$ cat src/rtl/rf_pkg.sv
// Shared types and defaults for the parametrised register file.
//   rf_state_e : bulk-clear sequencer states
//   RF_DATA_W  : default register width
//   RF_ADDR_W  : default address width (DEPTH = 2**RF_ADDR_W)
package rf_pkg;

    localparam int unsigned RF_DATA_W = 32;
    localparam int unsigned RF_ADDR_W = 5;

    typedef enum logic {
        RF_IDLE,
        RF_CLEAR
    } rf_state_e;

endpackage

$ cat src/rtl/rf_clear_seq.sv
// Bulk-clear sequencer for rf_param: walks every register address once, one per cycle.
// Ports:
//   clk_i      : rising-edge clock
//   rst_ni     : asynchronous active-low reset
//   clr_i      : single-cycle request to start a clear (ignored while busy)
//   busy_o     : high for exactly 2**ADDR_W cycles while clearing
//   clr_we_o   : array write enable (write zero) driven by the sequencer
//   clr_addr_o : array address being cleared this cycle
module rf_clear_seq
    import rf_pkg::*;
#(
    parameter int unsigned ADDR_W = RF_ADDR_W
) (
    input  logic              clk_i,
    input  logic              rst_ni,
    input  logic              clr_i,
    output logic              busy_o,
    output logic              clr_we_o,
    output logic [ADDR_W-1:0] clr_addr_o
);

    localparam int unsigned DEPTH = 2 ** ADDR_W;
    localparam logic [ADDR_W-1:0] LastAddr = ADDR_W'(DEPTH - 1);

    rf_state_e         state_q;
    logic [ADDR_W-1:0] cnt_q;
    logic              busy_q;

    always_ff @(posedge clk_i or negedge rst_ni) begin
        if (!rst_ni) begin
            state_q <= RF_IDLE;
            cnt_q   <= '0;
            busy_q  <= 1'b0;
        end else begin
            case (state_q)
                RF_IDLE: begin
                    if (clr_i) begin
                        state_q <= RF_CLEAR;
                        cnt_q   <= '0;
                        busy_q  <= 1'b1;
                    end
                end
                RF_CLEAR: begin
                    // Counter wraps to 0 on the final step, harmless since we leave CLEAR.
                    cnt_q <= cnt_q + ADDR_W'(1);
                    if (cnt_q == LastAddr) begin
                        state_q <= RF_IDLE;
                        busy_q  <= 1'b0;
                    end
                end
                default: begin
                    state_q <= RF_IDLE;
                    busy_q  <= 1'b0;
                end
            endcase
        end
    end

    assign busy_o     = busy_q;
    assign clr_we_o   = busy_q;
    assign clr_addr_o = cnt_q;

endmodule

$ cat src/rtl/rf_param.sv
// Parametrised register file: two combinational read ports, one synchronous write port,
// optional hardwired-zero register 0, and a one-entry-per-cycle bulk clear.
// Ports:
//   Clk, Rst_n     : clock, asynchronous active-low reset (zeroes the whole array)
//   RegWr, RW, BusW: writeback port; dropped while Busy
//   RA/BusA, RB/BusB: combinational read ports
//   Clr            : start bulk clear;  Busy : clear in progress
// Build option: define RF_WR_BYPASS_EN to forward BusW to a read port whose address
// matches an accepted write in the same cycle.
module rf_param
    import rf_pkg::*;
#(
    parameter int unsigned DATA_W   = RF_DATA_W,
    parameter int unsigned ADDR_W   = RF_ADDR_W,
    parameter bit          ZERO_REG = 1'b1
) (
    input  logic              Clk,
    input  logic              Rst_n,
    input  logic              RegWr,
    input  logic [ADDR_W-1:0] RW,
    input  logic [DATA_W-1:0] BusW,
    input  logic [ADDR_W-1:0] RA,
    input  logic [ADDR_W-1:0] RB,
    output logic [DATA_W-1:0] BusA,
    output logic [DATA_W-1:0] BusB,
    input  logic              Clr,
    output logic              Busy
);

    localparam int unsigned DEPTH = 2 ** ADDR_W;

    logic [DATA_W-1:0] mem_q [DEPTH];
    logic              clr_we;
    logic [ADDR_W-1:0] clr_addr;
    logic              wb_we;

    rf_clear_seq #(
        .ADDR_W(ADDR_W)
    ) u_clear_seq (
        .clk_i     (Clk),
        .rst_ni    (Rst_n),
        .clr_i     (Clr),
        .busy_o    (Busy),
        .clr_we_o  (clr_we),
        .clr_addr_o(clr_addr)
    );

    // Writeback is accepted only when idle; writes to r0 vanish when it is hardwired.
    assign wb_we = RegWr && !Busy && !(ZERO_REG && (RW == '0));

    // Sequencer owns the write port while Busy.
    always_ff @(posedge Clk or negedge Rst_n) begin
        if (!Rst_n) begin
            for (int unsigned i = 0; i < DEPTH; i++) begin
                mem_q[i] <= '0;
            end
        end else if (clr_we) begin
            mem_q[clr_addr] <= '0;
        end else if (wb_we) begin
            mem_q[RW] <= BusW;
        end
    end

    always_comb begin
        BusA = mem_q[RA];
        if (ZERO_REG && (RA == '0)) begin
            BusA = '0;
`ifdef RF_WR_BYPASS_EN
        end else if (wb_we && (RW == RA)) begin
            BusA = BusW;
`endif
        end
    end

    always_comb begin
        BusB = mem_q[RB];
        if (ZERO_REG && (RB == '0)) begin
            BusB = '0;
`ifdef RF_WR_BYPASS_EN
        end else if (wb_we && (RW == RB)) begin
            BusB = BusW;
`endif
        end
    end

endmodule
$ cat config.mk
export PLATFORM = ihp-sg13g2
export DESIGN_NAME = rf_param
export DESIGN_NICKNAME = d
export VERILOG_FILES = /design/src/rtl/rf_pkg.sv /design/src/rtl/rf_clear_seq.sv /design/src/rtl/rf_param.sv
export SDC_FILE = /design/constraint.sdc
export NUM_CORES = 2
export LEC_CHECK = 0
export BUFFER_PORTS_ARGS = -buffer_cell sg13g2_buf_4
export CORE_ASPECT_RATIO = 1.1
export CORE_MARGIN = 20
export CORE_UTILIZATION = 57
export DETAILED_ROUTE_END_ITERATION = 12
export PLACE_DENSITY_LB_ADDON = 0.15
export SLEW_MARGIN = 0
export SYNTH_ARGS = -nofsm -noshare
export SYNTH_HDL_FRONTEND = slang
export SYNTH_HIERARCHICAL = 1
export SYNTH_SLANG_ARGS = --single-unit
$ cat constraint.sdc
create_clock -name Clk -period 1.35 [get_ports Clk]
set_input_delay 0.0675 -clock Clk [delete_from_list [all_inputs] [get_ports Clk]]
set_output_delay 0.0675 -clock Clk [all_outputs]
set_load 0.02 [all_outputs]
* Word-level counts from Yosys, hierarchy flattened
Cells that the tools add are included.
Word-level totals: bits in latches 0, logic and storage cells 86, RAM bits 0, input port bits 51, output and inout port bits 65, register bits after elaboration 1031, memories 0, bits in read-only memories 0
Cells by class: mux-type cells 23, equal/unequal tests 3, shifts and indexed selects 0, bitwise operators 7, divide/modulo/power cells 0, reductions and logical operators 11, $add $sub $neg 1, multipliers 0, magnitude comparators 6
Operators with widths (number):
- $mux 1024 | 2
- $and 1024x1024->1024 | 1
- $bwmux 1024 | 1
- $not 1024->1024 | 1
- $bmux 32 s5 | 2
- $demux 32 s5 | 2
- $mux 32 | 8
- $ge 6x6->1 const B | 4
- $not 5->6 | 4
- $logic_not 5->1 | 3
- $lt 6x1->1 const B | 2
- $pmux 5 s2 | 1
- $add 5x1->5 const B | 1
- $eq 5x5->1 const B | 1
- $mux 5 | 1
- $logic_and 1x1->1 | 4
- $mux 1 | 4
- $ne 2x2->1 const B | 2
- $pmux 1 s2 | 2
- $logic_not 1->1 | 2
- $reduce_and 2->1 | 1
- $reduce_bool 2->1 | 1
- $not 1->1 | 1

* Longest topological paths before layout
word-level depth 8, depth in mapped cells 11, gate-level depth less buffers 5

* Modules after synthesis
The synthesis kept the hierarchy.
Modules (own cells, without submodules):
- rf_param | cells an instance 5103, instances 1, area an instance 103553.4 um2
- rf_clear_seq | cells an instance 34, instances 1, area an instance 587.9 um2

* Worst setup path after synthesis
OpenSTA, ideal clock, no wires.
kind reg-to-reg, start point register u_clear_seq.busy_q (netlist: u_clear_seq/busy_o), end point register mem_q[833] (netlist bit), required time 1232 ps, path buffers 6, arrival time 1136 ps, cell stages (with the launch flop) 11, clock period less this slack 1254 ps, slack 96 ps, cells stage by stage dfrbpq_1 -> buf_1 -> buf_4 -> buf_4 -> and3_1 -> buf_2 -> a22oi_1 -> buf_4 -> buf_8 -> a22oi_1 -> inv_1
Between the ends: cells in the longest elaborated chain, start to end 4, elaborated cells on any way between the ends 5, those cells by class mux (1); reduce/logical (4)
RTL lines:
- start, declared | RTL line rf_clear_seq.sv:27 | logic busy_q;
- start signal, assigned | RTL line rf_clear_seq.sv:33 | busy_q <= 1'b0;
- start signal, assigned | RTL line rf_clear_seq.sv:40 | busy_q <= 1'b1;
- start signal, assigned | RTL line rf_clear_seq.sv:48 | busy_q <= 1'b0;
- $logic_not 1->1 | RTL line rf_param.sv:49 | assign wb_we = RegWr && !Busy && !(ZERO_REG && (RW == '0));
- $logic_and 1x1->1 (2 in a row) | RTL line rf_param.sv:49
- $reduce_bool 2->1 (no line)
- end signal, assigned by index | RTL line rf_param.sv:60 | mem_q[RW] <= BusW;
- end, declared | RTL line rf_param.sv:32 | logic [DATA_W-1:0] mem_q [DEPTH];
Parallel ways exist; a longest one is shown, timed or not. A chain may end at the register's enable or synchronous reset.

* Worst setup path in the final report
start point register mem_q[27] (netlist bit), end point output BusA[27]
Between the ends: cells in the longest elaborated chain, start to end 4
RTL lines:
- $bmux 32 s5 | RTL line rf_param.sv:65 | BusA = mem_q[RA];
- $mux 32 (implied by the code) (2 in a row) | RTL line rf_param.sv:65
- $mux 32 | RTL line rf_param.sv:66 | if (ZERO_REG && (RA == '0)) begin
- end, declared | RTL line rf_param.sv:24 | output logic [DATA_W-1:0] BusA,
No other way between the ends. The select of a mux whose other input is x is not followed.

==> flow_metrics.tcl <==
set metrics [dict create \
    synthMuxAreaShare_pct 19.1 \
    vias_per_cell 8.05 \
    clockRootBuffer "buf_16" \
    final_cell_mix "o21ai_1, dfrbpq_1, buf_1, nand2_1, a22oi_1" \
    ios 116 \
    layout_commonest_cell "o21ai_1" \
    wl_mm 339 \
    maxSlewViolCount 0 \
    grt_pass1_vias 48964 \
    finalCriticalPeriod_ns 1.69 \
    synth-seq-cells 1031 \
    synth_area_leaders "dfrbpq_1, mux4_1, o21ai_1, a22oi_1, nand2_1" \
    finalSetupTns_ns -14.49 \
    hold_violations 0 \
    dp_hpwl_mm 254 \
    die_h_um 488 \
    synthCells 5137 \
    syn-num-nets 5188 \
    grt_pass1_wl_mm 459 \
    ir_worst_vdd_v 0.0293 \
    synth_comb_area_leader "multiplexers" \
    ys_warn_count 4 \
    cp-start-kind "register" \
    antenna_found_initial 1 \
    drive_gt1_share_pct 31.0 \
    yosysUniqueCellTypes 35 \
    critPathKind "register to output port" \
    fanout_violations 1 \
    multi_input_area_sq_um 43900 \
    drv_cap 0 \
    register_area_sq_um 51200 \
    synth_top_area_share_pct 48.5 \
    cts_tree "built" \
    route.vias.total 51912 \
    worstPathMaxFanout 2 \
    wire_per_inst_um 52.5 \
    start_util_pct 57.9 \
    fillers 7107 \
    max-slew-margin-rel_pct 81.0 \
    avgSynthCellArea_sq_um 20.3 \
    hp-class "input port to asynchronous set/reset pin" \
    dieArea_sq_um 219000 \
    port_buffers 115 \
    skew_ns 0.0178 \
    drtIter0Drc 5652 \
    clock_path_buffers 4 \
    coreArea_sq_um 180000 \
    crit_arrival_ns 1.62 \
    gp_congestion 0.593 \
    path_clk_slew_ns 0.03 \
    cts_buffers 178 \
    num_tap_cells 0 \
    num_antenna_cells 0 \
    area_growth_pct 27.3 \
    crit_start "mem_q[27]$_DFFE_PN0P_" \
    synth-main-ff-cell "dfrbpq_1" \
    grt_use_total_pct 19.2 \
    setup_ws_ns -0.336 \
    synth_top_area_cell "dfrbpq_1" \
    synthSimpleGateAreaFrac_pct 9.03 \
    worstPathRequired_ns 1.28 \
    insertion_delay_ns 0.42 \
    fmax_mhz 593 \
    die_x_um 448 \
    status "complete, but fails checks" \
    grt_overflow 0 \
    timing.rr.start "u_clear_seq/busy_o$_DFFE_PN0P_" \
    drcViolationCount 0 \
    grt_max_degree 17 \
    fin_nets 6499 \
    ant_nets 0 \
    violations "max-fanout violations, negative setup slack" \
    powerDensity_nw_per_um2 697 \
    h-tree-depth 5 \
    setup_viol_count_final 322 \
    synth_area_sq_um 104000 \
    synth_compound_area_share_pct 13.2 \
    dr.pass1.iters 6 \
    power.total_mw 92.5 \
    rows 117 \
    period_share_pct 125 \
    synth_xor_area_share_pct 0.0558 \
    rsz0062_at_grt "true" \
    clkSinkCount 1031 \
    worst_slew_pin_slew_ns 0.476 \
    end_kind "output port" \
    cellLeakagePower_nw 4250 \
    synth-seq-area-share_pct 48.5 \
]
[cells in the mapped netlist (4+ instances only)]
| cell | n |
|---|---|
| buf_4 | 232 |
| buf_1 | 155 |
| nor2b_1 | 79 |
| nand4_1 | 23 |
| a22oi_1 | 475 |
| mux2_1 | 216 |
| a21o_1 | 17 |
| nand3b_1 | 10 |
| nor2_2 | 4 |
| and3_1 | 11 |
| and2_1 | 19 |
| buf_8 | 89 |
| nand2_1 | 691 |
| mux4_1 | 420 |
| and4_1 | 12 |
| buf_2 | 144 |
| nor3_2 | 11 |
| dfrbpq_1 | 1031 |
| a221oi_1 | 74 |
| nand2_2 | 120 |
| buf_16 | 16 |
| inv_1 | 340 |
| nor2_1 | 27 |
| o21ai_1 | 746 |
| a21oi_1 | 61 |
| nor4_2 | 7 |
| nor3_1 | 13 |
| nand2b_1 | 38 |
| nand3_1 | 46 |
[worst max-delay path, cell delays in order (launching register included)]
cell      delay (ns)
dfrbpq_2        0.19
mux4_1          0.17
nand2b_1        0.07
o21ai_1         0.10
a221oi_1        0.33
nor2b_2         0.23
buf_8           0.10
[registers in the layout, summed over array words and instances (netlist names)]
name                    count
u_clear_seq/state_q         1
u_clear_seq/busy_o          1
mem_q                    1024
u_clear_seq/clr_addr_o      5
[kinds of logic (layout without fill, tap and decap cells)]
kind of cell | after synthesis | in the layout
flops | 1031 | 1031
mux | 636 | 636
buf+inv | 977 | 2288
compound gates | 1373 | 1373
xor+xnor | 4 | 4
simple gates | 1116 | 1116
[metal layers]
layer	vias up	global-route usage, %	routed length [um]
Metal2	25549	43.5	146000
Metal3	3721	31.7	154000
Metal5	-	0.371	2600
Metal1	22444	-	-
Metal4	198	2.50	35500
[through the flow]
step / utilization [%] / hold slack, ns / std cells / setup WS (ns) / area [sq um]
after floorplan: - / 0.165 / 5137 / 0.0959 / 104000
after global routing: 73.7 / 0.00471 / 6448 / -0.423 / 133000
after CTS: 71.8 / 0.00406 / 6371 / -0.363 / 129000
after detailed placement: 65.6 / 0.279 / 6038 / -0.434 / 118000
final: 73.7 / 0.0923 / 6448 / -0.336 / 133000
after global placement: 65.6 / 0.272 / 6037 / -0.407 / 118000
[where the power goes]
part           total (mW)  internal, mW  switching (mW)
Combinational        16.0          7.97            8.07
Clock                29.3          19.3            10.0
Sequential           47.1          45.5            1.58
[layout make-up]
| type | instances | share of cell area, % |
|---|---|---|
| clock inverter | 1 | 0.00410 |
| inverter | 341 | 1.41 |
| clock buffer | 179 | 6.12 |
| sequential | 1031 | 38.6 |
| multi-input combinational | 3129 | 33.1 |
| timing repair buffer | 1767 | 20.8 |
[path summary, 6_finish.rpt]
check | to | slack (ns) | depth (start not counted)
min reg2reg | u_clear_seq/state_q$_DFF_PN0_ | 0.28 | 1
min | mem_q[539]$_DFFE_PN0P_ | 0.09 | 2
max reg2reg | mem_q[896]$_DFFE_PN0P_ | -0.08 | 10
max | BusA[27] | -0.34 | 6
min in group Clk | mem_q[154]$_DFFE_PN0P_ | 0.15 | 6
max in group asynchronous | mem_q[888]$_DFFE_PN0P_ | 0.74 | 5
[repair_timing]
action | 4_1_cts | 5_1_grt
endpoints found under the setup margin | 702 | 830
pin swaps | 154 | 269
hold buffers | 33 | 0
gates resized for setup | 446 | 396
hold endpoints to repair | 499 | 0
setup buffers | 124 | 81
Note: power is estimated with default switching activity, not from simulation.
